This design was run with a modified .lib file in place of the original IHP SG13G2 PDK's. Gate delays, capacitances and power were changed (see the excerpt below), so these are not the results of the original IHP SG13G2. The PDK's .lef, .gds and wire RC files are unchanged.

--- src/rtl/mem_arbiter.sv ---
// mem_arbiter: shares a single-port, synchronous-read data RAM between the
// instruction fetch (word reads) and load/store (byte/half/word) requesters.
// Grants and RAM drive are combinational; read ownership is tracked for the
// one-cycle RAM latency and LS load data is extracted and extended on return.
module mem_arbiter #(
  parameter int unsigned STARVE_MAX = 4,
  parameter int unsigned ADDR_W     = 32
) (
  input  logic              clk,
  input  logic              rstn,
  // instruction fetch port
  input  logic              if_req,
  input  logic [ADDR_W-1:0] if_addr,
  output logic              if_gnt,
  output logic              if_rvalid,
  output logic [31:0]       if_rdata,
  // load/store port
  input  logic              ls_req,
  input  logic              ls_we,
  input  logic [1:0]        ls_mode,
  input  logic              ls_unsigned,
  input  logic [ADDR_W-1:0] ls_addr,
  input  logic [31:0]       ls_wdata,
  output logic              ls_gnt,
  output logic              ls_rvalid,
  output logic [31:0]       ls_rdata,
  output logic              ls_err,
  // RAM port
  output logic              ram_we,
  output logic [1:0]        ram_mode,
  output logic [31:0]       ram_addr,
  output logic [31:0]       ram_wdata,
  input  logic [31:0]       ram_rdata
);

  localparam int unsigned CNT_W = $clog2(STARVE_MAX + 1);

  localparam logic [1:0] MODE_BYTE = 2'b00;
  localparam logic [1:0] MODE_HALF = 2'b01;
  localparam logic [1:0] MODE_WORD = 2'b10;

  logic [CNT_W-1:0] starve_cnt;
  logic             if_force;
  logic             ls_bad;

  // registered issue-cycle attributes of the LS load in flight
  logic [1:0]       off_q;
  logic [1:0]       mode_q;
  logic             uns_q;

  // Misaligned or illegal LS accesses never reach the RAM
  always_comb begin
    ls_bad = 1'b0;
    case (ls_mode)
      MODE_BYTE: ls_bad = 1'b0;
      MODE_HALF: ls_bad = ls_addr[0];
      MODE_WORD: ls_bad = (ls_addr[1:0] != 2'b00);
      default:   ls_bad = 1'b1;
    endcase
  end

  // Arbitration: LS has priority unless IF has waited STARVE_MAX cycles
  always_comb begin
    if_force = if_req && (starve_cnt == CNT_W'(STARVE_MAX));
    ls_gnt   = ls_req && !if_force;
    if_gnt   = if_req && !ls_gnt;
  end

  // RAM drive for the issuing requester; idle pattern otherwise
  always_comb begin
    ram_we    = 1'b0;
    ram_mode  = MODE_WORD;
    ram_addr  = 32'h0;
    ram_wdata = 32'h0;
    if (if_gnt) begin
      ram_addr = 32'(if_addr);
    end else if (ls_gnt && !ls_bad) begin
      ram_we    = ls_we;
      ram_mode  = ls_mode;
      ram_addr  = 32'(ls_addr);
      ram_wdata = ls_wdata;
    end
  end

  // Starvation counter: counts consecutive IF waiting cycles, saturating
  always_ff @(posedge clk or negedge rstn) begin
    if (!rstn) begin
      starve_cnt <= '0;
    end else if (if_req && !if_gnt) begin
      if (starve_cnt != CNT_W'(STARVE_MAX)) starve_cnt <= starve_cnt + CNT_W'(1);
    end else begin
      starve_cnt <= '0;
    end
  end

  // Read ownership, error pulse and LS extraction attributes
  always_ff @(posedge clk or negedge rstn) begin
    if (!rstn) begin
      if_rvalid <= 1'b0;
      ls_rvalid <= 1'b0;
      ls_err    <= 1'b0;
      off_q     <= 2'b00;
      mode_q    <= 2'b00;
      uns_q     <= 1'b0;
    end else begin
      if_rvalid <= if_gnt;
      ls_rvalid <= ls_gnt && !ls_bad && !ls_we;
      ls_err    <= ls_gnt && ls_bad;
      if (ls_gnt) begin
        off_q  <= ls_addr[1:0];
        mode_q <= ls_mode;
        uns_q  <= ls_unsigned;
      end
    end
  end

  // IF data is the raw RAM word
  assign if_rdata = ram_rdata;

  // LS load lane extraction and sign/zero extension
  always_comb begin
    logic [7:0]  byte_lane;
    logic [15:0] half_lane;
    byte_lane = 8'(ram_rdata >> {off_q, 3'b000});
    half_lane = off_q[1] ? ram_rdata[31:16] : ram_rdata[15:0];
    case (mode_q)
      MODE_BYTE: ls_rdata = {{24{!uns_q && byte_lane[7]}}, byte_lane};
      MODE_HALF: ls_rdata = {{16{!uns_q && half_lane[15]}}, half_lane};
      default:   ls_rdata = ram_rdata;
    endcase
  end

endmodule

--- config.mk ---
export PLATFORM = ihp-sg13g2
export DESIGN_NAME = mem_arbiter
export DESIGN_NICKNAME = d
export VERILOG_FILES = /design/src/rtl/mem_arbiter.sv
export SDC_FILE = /design/constraint.sdc
export NUM_CORES = 1
export LEC_CHECK = 0
export BUFFER_PORTS_ARGS = -buffer_cell sg13g2_buf_2
export CORE_MARGIN = 25
export CORE_UTILIZATION = 37
export DETAILED_ROUTE_END_ITERATION = 7
export LIB_FILES = /design/modified/sg13g2_stdcell_typ_1p20V_25C.lib
export PLACE_DENSITY = 0.91
export SYNTH_ARGS = -nofsm -noshare
export SYNTH_HDL_FRONTEND = slang
export SYNTH_SLANG_ARGS = --single-unit
--- constraint.sdc ---
create_clock -name clk -period 1.75 [get_ports clk]
set_clock_uncertainty 0.1 [all_clocks]
set_input_delay 0.525 -clock clk [delete_from_list [all_inputs] [get_ports clk]]
set_output_delay 0.525 -clock clk [all_outputs]
set_load 0.03 [all_outputs]
--- ihp-sg13g2_excerpts/config.mk ---
# Some lines of ihp-sg13g2/config.mk
# The design's config.mk overrides what is set with ?=.
export DONT_USE_CELLS += \
sg13g2_lgcp_1 \
sg13g2_sighold \
sg13g2_slgcp_1 \
sg13g2_dfrbp_2
export CORE_MARGIN ?= 17.5
export PLACE_DENSITY ?= 0.65
export MIN_ROUTING_LAYER    ?= Metal2
export MAX_ROUTING_LAYER    ?= Metal5
--- ihp-sg13g2_excerpts/tech.lef ---
# Some lines of ihp-sg13g2/lef/sg13g2_tech.lef
LAYER Metal2
  TYPE ROUTING ;
  DIRECTION VERTICAL ;
  PITCH 0.48 ;
  WIDTH 0.20 ;
END Metal2
LAYER Metal3
  TYPE ROUTING ;
  DIRECTION HORIZONTAL ;
  PITCH 0.42 ;
  WIDTH 0.20 ;
END Metal3
LAYER Metal4
  TYPE ROUTING ;
  DIRECTION VERTICAL ;
  PITCH 0.48 ;
  WIDTH 0.20 ;
END Metal4
LAYER Metal5
  TYPE ROUTING ;
  DIRECTION HORIZONTAL ;
  PITCH 0.42 ;
  WIDTH 0.20 ;
END Metal5
# Some lines of ihp-sg13g2/lef/sg13g2_stdcell.lef
SITE CoreSite
  CLASS CORE ;
  SIZE 0.48 BY 3.78 ;
END CoreSite
--- ihp-sg13g2_excerpts/setRC.tcl ---
# Some lines of ihp-sg13g2/setRC.tcl
# kohm/um and pF/um, for estimates until the routed wires are extracted.
set_layer_rc -layer Metal2 -resistance 2.53519E-03 -capacitance 1.69121E-04
set_layer_rc -layer Metal3 -resistance 1.54329E-03 -capacitance 1.82832E-04
set_layer_rc -layer Metal4 -resistance 6.31424E-04 -capacitance 1.66454E-04
set_layer_rc -layer Metal5 -resistance 6.84051E-04 -capacitance 8.57431E-05
set_wire_rc -signal -resistance 2.07259E-03 -capacitance 1.73072E-04
set_wire_rc -clock -resistance 2.48603E-03 -capacitance 1.44812E-04
--- ihp-sg13g2_excerpts/modified/cells.lib ---
/* Modified .lib (not the original IHP SG13G2 values) */
/* An excerpt, not the whole library; the values are the modified ones that the flow read. It holds,
   for a selection of cell families, the type with the most total area after synthesis of run 1. It
   also covers part of the worst setup path after synthesis of run 1. Delay tables are given for
   some arcs of that path, cut to the rows and columns near its slews and loads. The other tables
   are samples, cut to their first index points. Other cells, attributes and tables are omitted. */
/* /design/modified/sg13g2_stdcell_typ_1p20V_25C.lib (modified) */
library (sg13g2_stdcell_typ_1p20V_25C) {
  delay_model : table_lookup;
  capacitive_load_unit (1,pf);
  leakage_power_unit : "1pW";
  time_unit : "1ns";
  voltage_unit : "1V";
  input_threshold_pct_fall : 50;
  input_threshold_pct_rise : 50;
  nom_voltage : 1.2;
  output_threshold_pct_fall : 50;
  output_threshold_pct_rise : 50;
  slew_lower_threshold_pct_fall : 20;
  slew_lower_threshold_pct_rise : 20;
  slew_upper_threshold_pct_fall : 80;
  slew_upper_threshold_pct_rise : 80;
  power_lut_template (POWER_7x7ds1) {
    variable_1 : input_transition_time;
    variable_2 : total_output_net_capacitance;
  }
  lu_table_template (TIMING_DELAY_7x7ds1) {
    variable_1 : input_net_transition;
    variable_2 : total_output_net_capacitance;
  }
  power_lut_template (passive_POWER_7x1ds1) {
    variable_1 : input_transition_time;
  }
  cell (sg13g2_a21o_1) {
    area : 12.7008;
    cell_leakage_power : 120.305;
    pin (X) {
      direction : "output";
      function : "((A1*A2)+B1)";
    }
    pin (A1) {
      direction : "input";
      capacitance : 0.00225559;
    }
    pin (A2) {
      direction : "input";
      capacitance : 0.00233009;
    }
    pin (B1) {
      direction : "input";
      capacitance : 0.00218425;
    }
  }
  cell (sg13g2_a21oi_2) {
    area : 14.5152;
    pin (Y) {
      direction : "output";
      function : "!((A1*A2)+B1)";
      timing () {
        related_pin : "A1";
        timing_sense : negative_unate;
        timing_type : combinational;
        cell_fall (TIMING_DELAY_7x7ds1) {
          index_1 ("0.0186, 0.0966");
          index_2 ("0.001, 0.0468");
          values ( \
            "0.0270709, 0.100222", \
            "0.0477929, 0.131745" \
          );
        }
      }
    }
    pin (A1) {
      direction : "input";
      capacitance : 0.00482482;
    }
    pin (A2) {
      direction : "input";
      capacitance : 0.00504663;
    }
    pin (B1) {
      direction : "input";
      capacitance : 0.00468129;
    }
  }
  cell (sg13g2_and2_1) {
    area : 9.072;
    cell_leakage_power : 77.0616;
    pin (X) {
      direction : "output";
      function : "(A*B)";
      timing () {
        related_pin : "A";
        timing_sense : positive_unate;
        timing_type : combinational;
        cell_rise (TIMING_DELAY_7x7ds1) {
          index_1 ("0.0186, 0.0966");
          index_2 ("0.001, 0.0234");
          values ( \
            "0.053701, 0.109416", \
            "0.0797746, 0.136278" \
          );
        }
      }
    }
    pin (A) {
      direction : "input";
      capacitance : 0.00226288;
    }
    pin (B) {
      direction : "input";
      capacitance : 0.00225715;
    }
  }
  cell (sg13g2_buf_1) {
    area : 7.2576;
    cell_leakage_power : 71.7061;
    pin (X) {
      direction : "output";
      function : "A";
    }
    pin (A) {
      direction : "input";
      capacitance : 0.00172018;
    }
  }
  cell (sg13g2_buf_4) {
    area : 14.5152;
    pin (X) {
      direction : "output";
      function : "A";
      timing () {
        related_pin : "A";
        timing_sense : positive_unate;
        timing_type : combinational;
        cell_fall (TIMING_DELAY_7x7ds1) {
          index_1 ("0.0186, 0.0966");
          index_2 ("0.001, 0.0936");
          values ( \
            "0.0562001, 0.113981", \
            "0.0898606, 0.14855" \
          );
        }
      }
    }
    pin (A) {
      direction : "input";
      capacitance : 0.00281363;
    }
  }
  cell (sg13g2_buf_8) {
    area : 23.5872;
    pin (X) {
      direction : "output";
      function : "A";
      timing () {
        related_pin : "A";
        timing_sense : positive_unate;
        timing_type : combinational;
        cell_fall (TIMING_DELAY_7x7ds1) {
          index_1 ("0.0186, 0.0966");
          index_2 ("0.001, 0.1872");
          values ( \
            "0.0567367, 0.115726", \
            "0.0901782, 0.150256" \
          );
        }
      }
    }
    pin (A) {
      direction : "input";
      capacitance : 0.00650999;
    }
  }
  cell (sg13g2_dfrbpq_1) {
    area : 48.9888;
    cell_leakage_power : 275.679;
    pin (Q) {
      direction : "output";
      function : "IQ";
      timing () {
        related_pin : "CLK";
        timing_sense : non_unate;
        timing_type : rising_edge;
        cell_rise (TIMING_DELAY_7x7ds1) {
          index_1 ("0.0186, 0.0966");
          index_2 ("0.001, 0.0234");
          values ( \
            "0.090661, 0.128502", \
            "0.112452, 0.150627" \
          );
        }
      }
    }
    pin (CLK) {
      direction : "input";
      capacitance : 0.00235423;
      internal_power () {
        rise_power (passive_POWER_7x1ds1) {
          index_1 ("0.0186, 0.0966");
          values ( \
            "0.00651761, 0.00628969" \
          );
        }
      }
    }
    pin (D) {
      direction : "input";
      capacitance : 0.00120668;
    }
    pin (RESET_B) {
      direction : "input";
      capacitance : 0.00432366;
    }
    ff (IQ,IQN) {
      clear : "RESET_B'";
      clocked_on : "CLK";
      next_state : "D";
    }
  }
  cell (sg13g2_inv_1) {
    area : 5.4432;
    cell_leakage_power : 47.8824;
    pin (Y) {
      direction : "output";
      function : "!(A)";
      timing () {
        related_pin : "A";
        timing_sense : negative_unate;
        timing_type : combinational;
        cell_rise (TIMING_DELAY_7x7ds1) {
          index_1 ("0.0186, 0.0966");
          index_2 ("0.001, 0.0234");
          values ( \
            "0.0217986, 0.0899907", \
            "0.0422234, 0.135022" \
          );
        }
      }
    }
    pin (A) {
      direction : "input";
      capacitance : 0.00246601;
    }
  }
  cell (sg13g2_mux2_1) {
    area : 18.144;
    cell_leakage_power : 137.95;
    pin (X) {
      direction : "output";
      function : "(!S*A0)+(S*A1)";
      timing () {
        related_pin : "A0";
        timing_sense : positive_unate;
        timing_type : combinational;
        cell_rise (TIMING_DELAY_7x7ds1) {
          index_1 ("0.0186, 0.0966");
          index_2 ("0.001, 0.0234, 0.039");
          values ( \
            "0.0489904, 0.092782, 0.120308", \
            "0.0710123, 0.11501, 0.142596" \
          );
        }
      }
    }
    pin (A0) {
      direction : "input";
      capacitance : 0.00286397;
    }
    pin (A1) {
      direction : "input";
      capacitance : 0.00297115;
    }
    pin (S) {
      direction : "input";
      capacitance : 0.00520182;
    }
  }
  cell (sg13g2_nand3_1) {
    area : 9.072;
    cell_leakage_power : 73.2352;
    pin (Y) {
      direction : "output";
      function : "!(A*B*C)";
      timing () {
        related_pin : "A";
        timing_sense : negative_unate;
        timing_type : combinational;
        cell_rise (TIMING_DELAY_7x7ds1) {
          index_1 ("0.0186, 0.0966, 0.174");
          index_2 ("0.001, 0.0234, 0.039");
          values ( \
            "0.0228006, 0.0795546, 0.118037", \
            "0.0438718, 0.117808, 0.157527", \
            "0.0543278, 0.148205, 0.192503" \
          );
        }
      }
      internal_power () {
        related_pin : "C";
        rise_power (POWER_7x7ds1) {
          index_1 ("0.0186, 0.0966");
          index_2 ("0.001, 0.0234");
          values ( \
            "0.00230509, 0.00231677", \
            "0.002097, 0.00221219" \
          );
        }
      }
    }
    pin (A) {
      direction : "input";
      capacitance : 0.0025342;
    }
    pin (B) {
      direction : "input";
      capacitance : 0.00264835;
    }
    pin (C) {
      direction : "input";
      capacitance : 0.00262167;
    }
  }
  cell (sg13g2_nor2_1) {
    area : 7.2576;
    cell_leakage_power : 42.291;
    pin (Y) {
      direction : "output";
      function : "!(A+B)";
    }
    pin (A) {
      direction : "input";
      capacitance : 0.00246295;
    }
    pin (B) {
      direction : "input";
      capacitance : 0.00236444;
    }
  }
  cell (sg13g2_nor2b_2) {
    area : 12.7008;
    pin (Y) {
      direction : "output";
      function : "!(A+!B_N)";
      timing () {
        related_pin : "B_N";
        timing_sense : positive_unate;
        timing_type : combinational;
        cell_rise (TIMING_DELAY_7x7ds1) {
          index_1 ("0.0186, 0.0966");
          index_2 ("0.001, 0.0468");
          values ( \
            "0.0832707, 0.226821", \
            "0.123579, 0.267255" \
          );
        }
      }
    }
    pin (A) {
      direction : "input";
      capacitance : 0.00459404;
    }
    pin (B_N) {
      direction : "input";
      capacitance : 0.00217118;
    }
  }
  cell (sg13g2_o21ai_1) {
    area : 9.072;
    cell_leakage_power : 115.242;
    pin (Y) {
      direction : "output";
      function : "!((A1+A2)*B1)";
      timing () {
        related_pin : "A1";
        timing_sense : negative_unate;
        timing_type : combinational;
        cell_rise (TIMING_DELAY_7x7ds1) {
          index_1 ("0.0186, 0.0966, 0.174");
          index_2 ("0.001, 0.0234");
          values ( \
            "0.0427786, 0.143121", \
            "0.0610229, 0.16386", \
            "0.0728858, 0.18161" \
          );
        }
      }
      internal_power () {
        related_pin : "B1";
        rise_power (POWER_7x7ds1) {
          index_1 ("0.0186, 0.0966, 0.174");
          index_2 ("0.001, 0.0234, 0.039");
          values ( \
            "0.00136365, 0.00177718, 0.00177104", \
            "0.00124016, 0.00158713, 0.0016185", \
            "0.00135955, 0.00147065, 0.00158044" \
          );
        }
      }
    }
    pin (A1) {
      direction : "input";
      capacitance : 0.00242752;
    }
    pin (A2) {
      direction : "input";
      capacitance : 0.00240523;
    }
    pin (B1) {
      direction : "input";
      capacitance : 0.00231093;
    }
  }
  cell (sg13g2_or3_1) {
    area : 12.7008;
    cell_leakage_power : 102.415;
    pin (X) {
      direction : "output";
      function : "(A+B+C)";
      timing () {
        related_pin : "A";
        timing_sense : positive_unate;
        timing_type : combinational;
        cell_rise (TIMING_DELAY_7x7ds1) {
          index_1 ("0.0186, 0.0966, 0.174");
          index_2 ("0.001, 0.0234, 0.039");
          values ( \
            "0.0632653, 0.129553, 0.172389", \
            "0.103333, 0.170007, 0.212804", \
            "0.130574, 0.198319, 0.241078" \
          );
        }
      }
    }
    pin (A) {
      direction : "input";
      capacitance : 0.0018419;
    }
    pin (B) {
      direction : "input";
      capacitance : 0.00179462;
    }
    pin (C) {
      direction : "input";
      capacitance : 0.00170619;
    }
  }
  cell (sg13g2_xnor2_1) {
    area : 14.5152;
    cell_leakage_power : 136.337;
    pin (Y) {
      direction : "output";
      function : "!(A^B)";
      timing () {
        related_pin : "A";
        timing_sense : non_unate;
        timing_type : combinational;
        cell_rise (TIMING_DELAY_7x7ds1) {
          index_1 ("0.0186, 0.0966");
          index_2 ("0.001, 0.0234, 0.039");
          values ( \
            "0.041885, 0.14354, 0.212787", \
            "0.0630921, 0.168309, 0.237837" \
          );
        }
      }
    }
    pin (A) {
      direction : "input";
      capacitance : 0.00455365;
    }
    pin (B) {
      direction : "input";
      capacitance : 0.00412153;
    }
  }
}
(results with the modified .lib)
Yosys cells after proc, flatten, opt, wreduce, memory -nomap -nowiden
Index checks and enable logic that the tools add are counted.
{ "totals": {"register_bits": 11, "inputBits": 136, "output_inout_bits": 136, "word_cells": 46} }
{ "classes": {"addsub": 1, "n_eq_ne": 6, "n_shift": 1, "n_mux": 13, "reduce_logical": 18} }
{ "ops": {"columns": ["cell", "count"], "rows": [
  ["two-way mux 32 bit", 4],
  ["case mux 32 bit (2 select lines)", 1],
  [">> shifter 32 x 5 -> 8 bit", 1],
  ["two-way mux 16 bit", 1],
  ["logical AND 1 bit", 9],
  ["zero test 1 bit", 6],
  ["two-way mux 3 bit", 2],
  ["equality test 2 x 1 -> 1 bit (second input constant)", 2],
  ["zero test 2 bit", 2],
  ["two-way mux 2 bit", 2],
  ["adder 3 x 1 -> 3 bit (second input constant)", 1],
  ["equality test 3 bit (second input constant)", 1],
  ["!= test 3 bit (second input constant)", 1],
  ["case mux 1 bit (3 select lines)", 1],
  ["equality test 2 bit (second input constant)", 1],
  ["two-way mux 1 bit", 2],
  ["!= test 2 x 1 -> 1 bit (second input constant)", 1],
  ["nonzero test 2 bit", 1]
]} }

Depth between registers and ports, before layout
Gate-level depths: netlist of run 1.
{ "logic_depth": {"ltp_word": 9, "depth_mapped": 7, "depth_no_buf": 4} }

Least setup slack after synthesis of run 1
No wires, ideal clock.
{ "synth_path": {"path_type": "input -> output", "start": "input port if_req", "end": "output port if_gnt", "arrival_ns": 1.117, "required_time_ns": 1.125, "setup_slack_ns": 0.008, "path_stages": 6, "path_buffers": 3, "path_cell_list": "buf_8 -> nor2b_2 -> a21oi_2 -> buf_8 -> buf_4 -> nor2b_1"} }
{ "synth_between": {"elab_chain_len": 5} }
{ "synth_rtl": {"columns": ["element", "line_no", "text"], "rows": [
  ["start, declared", "12", "input logic if_req,"],
  ["logical AND 1 bit", "64", "if_force = if_req && (starve_cnt == CNT_W'(STARVE_MAX));"],
  ["zero test 1 bit", "65", "ls_gnt = ls_req && !if_force;"],
  ["logical AND 1 bit", "65", null],
  ["zero test 1 bit", "66", "if_gnt = if_req && !ls_gnt;"],
  ["logical AND 1 bit (*)", "66", null],
  ["end, declared", "14", "output logic if_gnt,"]
]} }
Every way passes the cells marked *; elsewhere a longest branch is shown, timed or not.

Final worst setup path of run 1
{ "layout_path": {"start": "input port if_req", "end": "output port ram_wdata[23]"} }
{ "layout_between": {"elab_chain_len": 6, "elab_cells_between_ends": 8, "cone_classes": "2 x mux; 6 x reduce/logical"} }
{ "layout_rtl": {"columns": ["element", "line_no", "text"], "rows": [
  ["logical AND 1 bit", "64", null],
  ["zero test 1 bit", "65", null],
  ["logical AND 1 bit", "65", null],
  ["logical AND 1 bit / zero test 1 bit (equally long branches)", "77, 66", null],
  ["two-way mux 32 bit / logical AND 1 bit (equally long branches)", "77, 66", null],
  ["two-way mux 32 bit (*)", "75", "if (if_gnt) begin"],
  ["end, declared", "32", "output logic [31:0] ram_wdata,"]
]} }
Marks and branches as above.

Use of the excerpt's cells after synthesis of run 1
{ "synth_cell_usage": {"columns": ["cell", "count", "total_area_um2"], "rows": [
  ["dfrbpq_1", 11, 538.9],
  ["o21ai_1", 44, 399.2],
  ["nand3_1", 43, 390.1],
  ["buf_1", 48, 348.4],
  ["and2_1", 37, 335.7],
  ["a21o_1", 20, 254.0],
  ["mux2_1", 11, 199.6],
  ["buf_8", 7, 165.1],
  ["inv_1", 12, 65.3],
  ["buf_4", 3, 43.5],
  ["or3_1", 3, 38.1],
  ["a21oi_2", 2, 29.0],
  ["nor2_1", 4, 29.0],
  ["nor2b_2", 2, 25.4],
  ["xnor2_1", 1, 14.5],
  ["other types (9)", 84, 750.6],
  ["all cells", 332, 3626.4]
]} }

Worst setup path after synthesis of run 1, arc by arc
No wires, ideal clock.
{ "synth_path_start": {"path_type": "input -> output", "port_arrival_ns": 0.5250} }
{ "synth_path_arcs": {"columns": ["cell", "arc", "edges", "in_slew_ns", "load_pF", "arc_delay_ns"], "rows": [
  ["buf_8", "A to X", "rise to rise", 0.0000, 0.0198, 0.0488],
  ["nor2b_2", "B_N to Y", "rise to rise", 0.0203, 0.0070, 0.1031],
  ["a21oi_2", "A1 to Y", "rise to fall", 0.0515, 0.0121, 0.0546],
  ["buf_8", "A to X", "fall to fall", 0.0444, 0.0226, 0.0747],
  ["buf_4", "A to X", "fall to fall", 0.0224, 0.0318, 0.0771],
  ["nor2b_1", "A to Y", "fall to rise", 0.0350, 0.0312, 0.2338]
]} }
{ "synth_path_end": {"arrival_ns": 1.1170, "required_time_ns": 1.1250, "setup_slack_ns": 0.0080} }

(results with the modified .lib)
==> results.py, run 1 <==
metrics = {
    "final_layout": {
        "syn2layout_area_growth_pct": 118,
        "drive_above_1_share": 0.533,
        "nFillCells": 289,
        "antennaDiodeCount": 0,
        "fin_cells": 610,
        "fin_area_mm2": 0.00790,
        "final_nets": 747,
    },
    "drt": {
        "antenna_left": 0,
        "routed_via_density": 6.28,
        "drc": 0,
        "drt_iter0_drc": 496,
        "dr_total_vias": 3830,
        "wire_per_inst_um": 39.8,
        "totalWireLength_um": 24200,
        "dr.pass1.iters": 4,
    },
    "place": {
        "place_hpwl_um": 16600,
        "place_inst": 600,
        "port-buffer-count": 271,
        "placedInstanceArea_mm2": 0.00594,
        "gp_congestion": 0.648,
    },
    "global_routing": {
        "grt_pass1_wl_um": 27000,
        "grt_usage": 0.114,
        "gr-total-overflow": 0,
        "grt_max_degree": 9,
        "antenna_found_initial": 0,
        "grt_pass1_vias": 3191,
    },
    "die": {
        "die_w_um": 149,
        "io_pins": 272,
        "rows": 25,
        "coreArea_mm2": 0.00930,
        "floorplan.initialDensity": 0.390,
        "die-area_mm2": 0.0222,
        "tapCellCount": 0,
        "die_h_um": 149,
    },
    "sta": {
        "setup_ws_ps": -93.8,
        "hold_ws_ps": 91.1,
        "finalCritPeriodShare": 1.05,
        "drv_fanout": 0,
        "drv_slew": 0,
        "setup_viol": 66,
        "rsz0062_at_grt": "true",
        "post-route-min-period_ps": 1840,
        "timing.slew.headroom": 0.928,
        "tightestPinTransition_ps": 181,
        "fin_tns_setup_ps": -3590,
        "hold_viol": 0,
        "max_freq_mhz": 542,
    },
    "logic_synthesis": {
        "synth_cell_types": 24,
        "yosys-top-cells-area": "dfrbpq_1 15%, o21ai_1 11%, nand3_1 11%",
        "synth_common_cells": "48 x buf_1, 44 x o21ai_1, 43 x nand2_1, 43 x nand3_1, 37 x and2_1",
        "ys.flop_type": "dfrbpq_1",
        "syn_area_per_cell_um2": 10.9,
        "synth_seq_area_share": 0.149,
        "yosys_warnings": 1,
        "yosysTopAreaCellShare": 0.149,
        "synth_top_area_cell": "dfrbpq_1",
        "synth.most_common_cell": "buf_1",
        "synth_fp_nets": 468,
        "ys_ff_latch": 11,
        "synth_cells": 332,
        "synth_area_mm2": 0.00363,
    },
    "flow_run": {
        "drv_cap": 0,
    },
    "run_status": {
        "violations": "setup timing",
        "status": "finished with violations",
    },
    "worst_setup_path": {
        "cp-start-kind": "primary input",
        "arrival_ps": 1220,
        "critPathKind": "in2out",
        "worst_setup_path_end_kind": "primary output",
        "critPathMaxFanout": 4,
        "worstPathRequired_ps": 1120,
    },
    "clock_network": {
        "cts_buffer_depth": 2,
        "numCtsBuffers": 3,
        "clk_pin_slew_ps": 40,
        "cts.sinks": 11,
        "cts_tree": "built",
        "cts_hold_buf": 0,
        "htree_levels": 1,
        "cts_root_buffer": "buf_4",
        "clk_latency_ps": 150,
    },
    "min_path": {
        "hold_path.class": "reg2reg",
    },
    "power": {
        "powerDensity_mw_per_mm2": 165,
        "leakage_nw": 144,
        "ir_worst_vdd_mv": 1.88,
    },
}
-- per-stage QoR --
step | util | power, mW | setup slack, ps
after floorplan | - | 0.687 | 8.00
after global placement | 0.638 | 0.942 | -57.8
after detailed placement | 0.639 | 0.960 | -122
after CTS | 0.730 | 1.11 | -26.8
after global routing | 0.849 | 1.37 | -147
final | 0.849 | 1.31 | -93.8
-- timing repair --
item                                    CTS  global route
gates resized for setup                 114           132
endpoints found under the setup margin   71            85
pin swaps                                 6            63
setup buffers                             2             4
gates cloned                              0             0
-- path summary, 6_finish.rpt --
kind	startpoint	endpoint	slack (ps)	cells past startpoint
setup / recovery	if_req	ram_wdata[23]	-90	8
hold / removal	uns_q$_DFFE_PN0P_	uns_q$_DFFE_PN0P_	90	1
setup reg to reg	starve_cnt[2]$_DFF_PN0_	ls_err$_DFF_PN0_	800	7
hold reg to reg	uns_q$_DFFE_PN0P_	uns_q$_DFFE_PN0P_	90	1
max in group asynchronous	rstn	ls_rvalid$_DFF_PN0_	920	2
min in group asynchronous	rstn	ls_err$_DFF_PN0_	410	1
-- cell type report --
type,instances,area (um2),area share
timing repair buffer,339,4830,0.611
inverter,12,65.3,0.00827
clock buffer,3,43.5,0.00551
multi-input combinational,244,2420,0.306
sequential,11,539,0.0682
clock inverter,1,5.44,0.000689
-- worst max-delay path, cell delays in order --
cell	delay (ps)
buf_16	50
nor2b_2	90
a21oi_2	90
and2_2	140
buf_8	80
buf_8	60
and2_1	90
buf_8	80
-- registers in the layout (all words and copies together), names as in the netlist --
register	cells
if_rvalid	1
off_q	2
starve_cnt	3
ls_rvalid	1
ls_err	1
uns_q	1
mode_q	2
-- cell families after synthesis --
| family | synth area share |
|---|---|
| DFF | 0.149 |
| buffers and inverters | 0.189 |
| and+or+nand+nor | 0.350 |
| muxes | 0.0655 |
| xor gates and xnor gates | 0.00801 |
| AOI/OAI and AO/OA | 0.238 |
-- where the power goes --
group,switching [mW],internal [mW]
Clock,0.0480,0.0411
Sequential,0.0126,0.211
Combinational,0.578,0.416
Total,0.639,0.668
-- cell usage in the layout (no fill, tap or decap) --
cell and instances:
nor2b_1 2, nand2_1 43, nor2b_2 3, o21ai_1 44, buf_2 190, buf_1 28, xnor2_1 1, mux4_1 1
buf_8 109, a21o_1 20, buf_16 5, a21oi_2 2, nor2_1 4, a22oi_1 16, and3_1 1, a21oi_1 1
and2_1 31, and2_2 6, xor2_1 1, dfrbpq_1 11, nand3_1 43, nand2b_1 11, mux2_1 11, buf_4 10
or3_1 3, inv_1 13
-- routing by layer --
metal   up-vias  global-route usage  wire, um
Metal1     1657                   -         -
Metal2     1833               0.281     11300
Metal3      323               0.185     10600
Metal4       17            0.000418      2190
Metal5        -                   0       146
(Power assumes the default switching activity.)
==> run 2: changes to the inputs <==
==> config.mk (replaced) <==
export PLATFORM = ihp-sg13g2
export DESIGN_NAME = mem_arbiter
export DESIGN_NICKNAME = d
export VERILOG_FILES = /design/src/rtl/mem_arbiter.sv
export SDC_FILE = /design/constraint.sdc
export NUM_CORES = 1
export LEC_CHECK = 0
export CORE_MARGIN = 25
export CORE_UTILIZATION = 60
export DETAILED_ROUTE_END_ITERATION = 7
export DONT_BUFFER_PORTS = 1
export LIB_FILES = /design/modified/sg13g2_stdcell_typ_1p20V_25C.lib
export PLACE_DENSITY = 0.84
export SYNTH_ARGS = -nofsm -noshare
export SYNTH_HDL_FRONTEND = slang
export SYNTH_SLANG_ARGS = --single-unit
(results with the modified .lib)
==> run 2 against run 1 <==
The flow still finishes with violations (setup timing). Via count is 37% lower. Non-clock buffer count down 258. Utilization fell by 11 points. Clock power is 2% lower. Count of clock-buffer cells in the layout is the same. Critical path depth decreased by 2. Sequential share of layout area up 5.6 points. Power is 32% lower. Final area down 45%. Critical path type unchanged. Critical endpoint is now ram_addr[18].
==> results.py, run 2 (same netlist as run 1, synthesis figures left out) <==
metrics = {
    "die": {
        "tapCellCount": 0,
        "coreArea_mm2": 0.00584,
        "die_h_um": 128,
        "floorplan.initialDensity": 0.621,
        "rows": 20,
        "die-area_mm2": 0.0163,
        "die_w_um": 128,
        "io_pins": 272,
    },
    "final_layout": {
        "fin_cells": 352,
        "largest_reg_flops": 3,
        "final_cell_mix": "44 x o21ai_1, 43 x nand3_1, 43 x nand2_1, 27 x buf_8, 26 x and2_2",
        "reg_top3": "starve_cnt (3), mode_q (2), off_q (2)",
        "drive_above_1_share": 0.273,
        "syn2layout_area_growth_pct": 19.1,
        "antennaDiodeCount": 0,
        "final_common_cell": "o21ai_1",
        "regMostFlops": "starve_cnt",
        "final_nets": 489,
        "nFillCells": 246,
    },
    "power": {
        "ir_worst_vdd_mv": 1.35,
        "switching_share": 0.502,
        "p_clk_frac": 0.098,
        "seqPwrFrac": 0.257,
        "p_int_mw": 0.444,
        "power_frac_comb": 0.645,
        "leakage_nw": 94.3,
        "powerDensity_mw_per_mm2": 206,
        "p_switching_mw": 0.447,
    },
    "sta": {
        "setup_ws_ps": -3.38,
        "rsz0062_at_grt": "true",
        "setup_viol": 1,
        "post-route-min-period_ps": 1750,
        "max_freq_mhz": 570,
        "fin_tns_setup_ps": -3.38,
        "finalCritPeriodShare": 1.00,
        "timing.slew.headroom": 0.884,
        "hold_ws_ps": 86.0,
        "hold_viol": 0,
        "drv_fanout": 0,
        "tightestPinTransition_ps": 290,
        "drv_slew": 0,
    },
    "place": {
        "place_hpwl_um": 11700,
        "dp_slack_ps": -59.0,
        "gp_congestion": 0.702,
        "place_inst": 346,
        "port-buffer-count": 0,
    },
    "run_status": {
        "violations": "setup timing",
        "status": "finished with violations",
    },
    "worst_setup_path": {
        "slowest_delay_ps": 230,
        "r2r_start": "starve_cnt[2]$_DFF_PN0_",
        "worstPathCellList": "nor2b_2 -> a21oi_2 -> buf_8 -> buf_16 -> buf_8 -> o21ai_1",
        "arrival_ps": 1130,
        "r2r_slack_ps": 910,
        "cp-start-kind": "primary input",
        "worst_setup_path_end_kind": "primary output",
        "crit_top_cell": "buf_8",
        "rr_endpoint": "if_rvalid$_DFF_PN0_",
        "critPathMaxFanout": 36,
        "r2r_cells": 6,
        "critPathKind": "in2out",
        "worstPathRequired_ps": 1120,
        "slowest_stage": "o21ai_1",
    },
    "global_routing": {
        "grt_max_degree": 37,
        "grt_usage": 0.103,
        "gr-total-overflow": 0,
        "antenna_found_initial": 0,
        "grt_pass1_vias": 2250,
        "grt_pass1_wl_um": 18200,
    },
    "min_path": {
        "min_from": "uns_q$_DFFE_PN0P_",
        "min_path_cells": 1,
        "hold_path.class": "reg2reg",
        "min_to": "uns_q$_DFFE_PN0P_",
    },
    "clock_network": {
        "cts_root_buffer": "buf_4",
        "cts.sinks": 11,
        "htree_levels": 1,
        "cts_hold_buf": 0,
        "clk_pin_slew_ps": 40,
        "cts_tree": "built",
        "cts_buffer_depth": 2,
        "numCtsBuffers": 3,
        "clk_latency_ps": 140,
    },
    "drt": {
        "totalWireLength_um": 14300,
        "dr.pass1.iters": 4,
        "routed_via_density": 6.80,
        "drc": 0,
        "dr_total_vias": 2394,
        "antenna_left": 0,
        "drt_iter0_drc": 218,
        "wire_per_inst_um": 40.8,
    },
    "flow_run": {
        "drv_cap": 0,
    },
}
## run 2: cell type report
cell class	count	area, um2	area share
Multi-Input combinational cell	244	2450	0.568
Clock inverter	1	5.44	0.00126
Timing Repair Buffer	81	1210	0.281
Inverter	12	65.3	0.0151
Sequential cell	11	539	0.125
Clock buffer	3	43.5	0.0101
## run 2: per-stage QoR
step                      utilization  total power [mW]  cell area (um2)
after detailed placement        0.628             0.734             3670
after global routing            0.739             0.944             4320
final                           0.739             0.891             4320
after global placement          0.628             0.722             3670
after floorplan                     -             0.687             3630
after CTS                       0.666             0.839             3890
## run 2: critical path: cells and delay by family
| kind | cells | cell delay, ps |
|---|---|---|
| compound gates | 2 | 290 |
| buf+inv | 3 | 210 |
| simple gates | 1 | 110 |
## run 2: worst max-delay path by stage
stage | from | to | slack, ps | cells after the start
6_report | if_req | ram_addr[18] | -3 | 6
5_1_grt | if_req | ram_addr[27] | -60 | 8
4_1_cts | if_req | ram_wdata[27] | 1 | 7
3_5_place_dp | if_req | ram_wdata[18] | -60 | 7
3_3_place_gp | ls_addr[0] | ram_wdata[17] | -30 | 7
2_1_floorplan | if_req | if_gnt | 8 | 6
## run 2: layer usage
metal	GRT usage	routed length (um)	up-vias
Metal3	0.174	6830	105
Metal5	0	36	-
Metal4	0.000873	476	4
Metal1	-	-	1141
Metal2	0.246	7000	1144
## run 2: power groups by stage
stage               clock network [mW]  logic, mW  registers (mW)
floorplan                            0      0.466           0.221
global placement                     0      0.492           0.230
detailed placement                   0      0.503           0.231
CTS                             0.0894      0.520           0.229
global route                    0.0981      0.615           0.231
finish                          0.0872      0.575           0.229
## run 2: repair_timing
action | in CTS | in global routing
resized for setup | 37 | 61
setup endpoints to repair | 50 | 63
pin swaps | 11 | 28
setup buffers | 0 | 2
==> run 3: changes to the inputs <==
--- a/config.mk
+++ b/config.mk
@@ -5,12 +5,13 @@
 export SDC_FILE = /design/constraint.sdc
 export NUM_CORES = 1
 export LEC_CHECK = 0
+export ABC_AREA = 1
 export CORE_MARGIN = 25
 export CORE_UTILIZATION = 60
 export DETAILED_ROUTE_END_ITERATION = 7
 export DONT_BUFFER_PORTS = 1
 export LIB_FILES = /design/modified/sg13g2_stdcell_typ_1p20V_25C.lib
-export PLACE_DENSITY = 0.84
+export PLACE_DENSITY = 0.76
 export SYNTH_ARGS = -nofsm -noshare
 export SYNTH_HDL_FRONTEND = slang
 export SYNTH_SLANG_ARGS = --single-unit
(results with the modified .lib)
==> run 3 against run 2 <==
The run still ends with setup timing unresolved. Synthesized area shrank 8.0%. Sequential cell count unchanged. Final area is 11% higher. First-iteration DRC count rose by 110%. Largest cell class unchanged.
==> results.py, run 3 <==
metrics = {
    "run_status": {
        "status": "finished with violations",
        "violations": "setup timing",
    },
    "power": {
        "p_clk_frac": 0.099,
        "p_switching_mw": 0.506,
        "leakage_nw": 67.5,
        "switching_share": 0.524,
        "report.power.total_mw": 0.966,
        "seqPwrFrac": 0.231,
        "p_int_mw": 0.460,
        "power_frac_comb": 0.671,
        "powerDensity_mw_per_mm2": 201,
        "ir_worst_vdd_mv": 1.95,
    },
    "final_layout": {
        "fin_cells": 423,
        "reg_top3": "starve_cnt (3), mode_q (2), off_q (2)",
        "largest_reg_flops": 3,
        "final_common_cell": "nand2_1",
        "syn2layout_area_growth_pct": 44.0,
        "final_nets": 560,
        "nFillCells": 127,
        "antennaDiodeCount": 0,
        "final_cell_mix": "89 x nand2_1, 49 x o21ai_1, 46 x inv_1, 42 x buf_2, 37 x buf_8",
        "regMostFlops": "starve_cnt",
        "drive_above_1_share": 0.300,
    },
    "die": {
        "floorplan.initialDensity": 0.629,
        "tapCellCount": 0,
        "coreArea_mm2": 0.00531,
        "rows": 19,
        "die-area_mm2": 0.0155,
        "die_w_um": 125,
        "die_h_um": 125,
        "io_pins": 272,
    },
    "logic_synthesis": {
        "yosys-top-cells-area": "nand2_1 19%, dfrbpq_1 16%, o21ai_1 13%",
        "ys.flop_type": "dfrbpq_1",
        "synth_area_mm2": 0.00334,
        "yosys_warnings": 1,
        "synth_top_area_cell": "nand2_1",
        "yosysTopAreaCellShare": 0.194,
        "synth_fp_nets": 481,
        "syn_area_per_cell_um2": 9.67,
        "synth_seq_area_share": 0.162,
        "synth_common_cells": "89 x nand2_1, 49 x o21ai_1, 45 x inv_1",
        "ys_ff_latch": 11,
        "synth_cell_types": 21,
        "synth_cells": 345,
        "synth.most_common_cell": "nand2_1",
    },
    "worst_setup_path": {
        "r2r_slack_ps": 890,
        "slowest_delay_ps": 150,
        "cp-start-kind": "primary input",
        "crit_top_cell": "nand2_1",
        "r2r_start": "starve_cnt[2]$_DFF_PN0_",
        "critPathTopFamily": "buffers and inverters",
        "r2r_cells": 7,
        "worst_setup_path_end_kind": "primary output",
        "critPathKind": "in2out",
        "worstPathCellList": "nand2_1 -> inv_1 -> a21oi_2 -> nor2b_2 -> buf_2 -> nand2_1 -> o21ai_1 -> buf_8",
        "worstPathRequired_ps": 1120,
        "slowest_stage": "nand2_1",
        "arrival_ps": 1320,
        "critical_path_buf_inv_count": 3,
        "critPathMaxFanout": 7,
        "rr_endpoint": "uns_q$_DFFE_PN0P_",
    },
    "place": {
        "gp_congestion": 0.712,
        "port-buffer-count": 0,
        "place_hpwl_um": 13000,
        "place_inst": 410,
    },
    "min_path": {
        "hold_path.class": "reg2reg",
        "min_to": "starve_cnt[0]$_DFF_PN0_",
        "min_from": "starve_cnt[0]$_DFF_PN0_",
        "min_path_cells": 1,
    },
    "sta": {
        "rsz0062_at_grt": "true",
        "tightestPinTransition_ps": 275,
        "fin_tns_setup_ps": -1840,
        "hold_viol": 0,
        "hold_ws_ps": 65.8,
        "setup_viol": 54,
        "drv_slew": 0,
        "post-route-min-period_ps": 1950,
        "max_freq_mhz": 513,
        "setup_ws_ps": -198,
        "finalCritPeriodShare": 1.11,
        "timing.slew.headroom": 0.890,
        "drv_fanout": 0,
    },
    "drt": {
        "drc": 0,
        "wire_per_inst_um": 45.4,
        "drt_iter0_drc": 447,
        "metal2_length_um": 8240,
        "antenna_left": 0,
        "wl_metal3_um": 8630,
        "totalWireLength_um": 19200,
        "routed_via_density": 7.21,
        "routed-wl-metal4_um": 2250,
        "dr_total_vias": 3050,
        "dr.pass1.iters": 5,
    },
    "clock_network": {
        "clk_latency_ps": 150,
        "cts_buffer_depth": 2,
        "cts.sinks": 11,
        "cts_root_buffer": "buf_4",
        "cts_hold_buf": 0,
        "numCtsBuffers": 3,
        "clk_pin_slew_ps": 40,
        "cts_tree": "built",
        "htree_levels": 1,
    },
    "global_routing": {
        "grt_max_degree": 12,
        "gr-total-overflow": 0,
        "grt_pass1_wl_um": 19700,
        "grt_pass1_vias": 2325,
        "antenna_found_initial": 0,
        "grt_usage": 0.119,
    },
    "flow_run": {
        "drv_cap": 0,
    },
}
run 3: cell types whose count changed in the layout (fill, tap and decap cells not counted), sizes merged, moves of 5 or more:
cell | before | now
a21o | 20 | 0
a22oi | 16 | 8
and2 | 37 | 2
buf | 84 | 129
inv | 13 | 47
nand2 | 43 | 100
nand2b | 11 | 4
nand3 | 43 | 13
nor2 | 4 | 9
nor2b | 5 | 35
o21ai | 44 | 49
run 3: worst max path at each step:
stage	to	slack, ps	cells after the start	start
after global routing	ram_addr[29]	-210	8	if_req
after CTS	ram_wdata[5]	-20	8	ls_mode[0]
after floorplan	ram_wdata[10]	-6	6	ls_mode[0]
final	ram_addr[29]	-200	8	if_req
after global placement	ram_addr[21]	-30	8	if_req
after detailed placement	ram_addr[21]	-40	8	if_req
run 3: area by class of cell:
| class | count | area, um2 | area share |
|---|---|---|---|
| clock inverters | 1 | 5.44 | 0.00113 |
| clock buffers | 3 | 43.5 | 0.00906 |
| multi-input cells | 236 | 2180 | 0.453 |
| repair buffers | 126 | 1790 | 0.372 |
| flip-flops and latches | 11 | 539 | 0.112 |
| inverters | 46 | 252 | 0.0525 |
run 3: power groups by stage:
stage	logic, mW	clock network (mW)	registers, mW
6_report	0.648	0.0952	0.223
2_1_floorplan	0.439	0	0.219
3_3_place_gp	0.514	0	0.223
4_1_cts	0.540	0.0884	0.222
5_1_grt	0.680	0.101	0.224
3_5_place_dp	0.524	0	0.224
run 3: routing by layer:
layer,up-vias,share of wire,global-route usage
Metal2,1490,0.43,0.284
Metal4,10,0.12,0.00474
Metal5,-,0.0036,0
Metal1,1203,-,-
Metal3,347,0.45,0.199
run 3: worst register-to-register path: cells and delay by family, from the launching register on:
family                 cells  stage delay, ps
AND/OR/NAND/NOR            2             100
flip-flops                 1             110
buffers and inverters      3             360
AO/OA/AOI/OAI              2             110
run 3: repair_timing:
action,in CTS,in global routing
setup buffers,2,7
hold endpoints to repair,0,0
endpoints found under the setup margin,38,67
gates resized for setup,20,91
pin swaps,1,9
gates cloned,0,0
run 3: cell families after synthesis:
kind of cell    synth area share
simple gates               0.401
buf+inv                    0.204
flops                      0.162
compound gates             0.169
mux                       0.0598
xor+xnor                 0.00435
run 3: through the flow:
step	util	instance area [um2]	setup slack (ps)
after global routing	0.905	4800	-208
final	0.905	4800	-198
after detailed placement	0.736	3910	-44.4
after CTS	0.774	4110	-17.6
after global placement	0.736	3910	-26.0
after floorplan	-	3340	-5.61
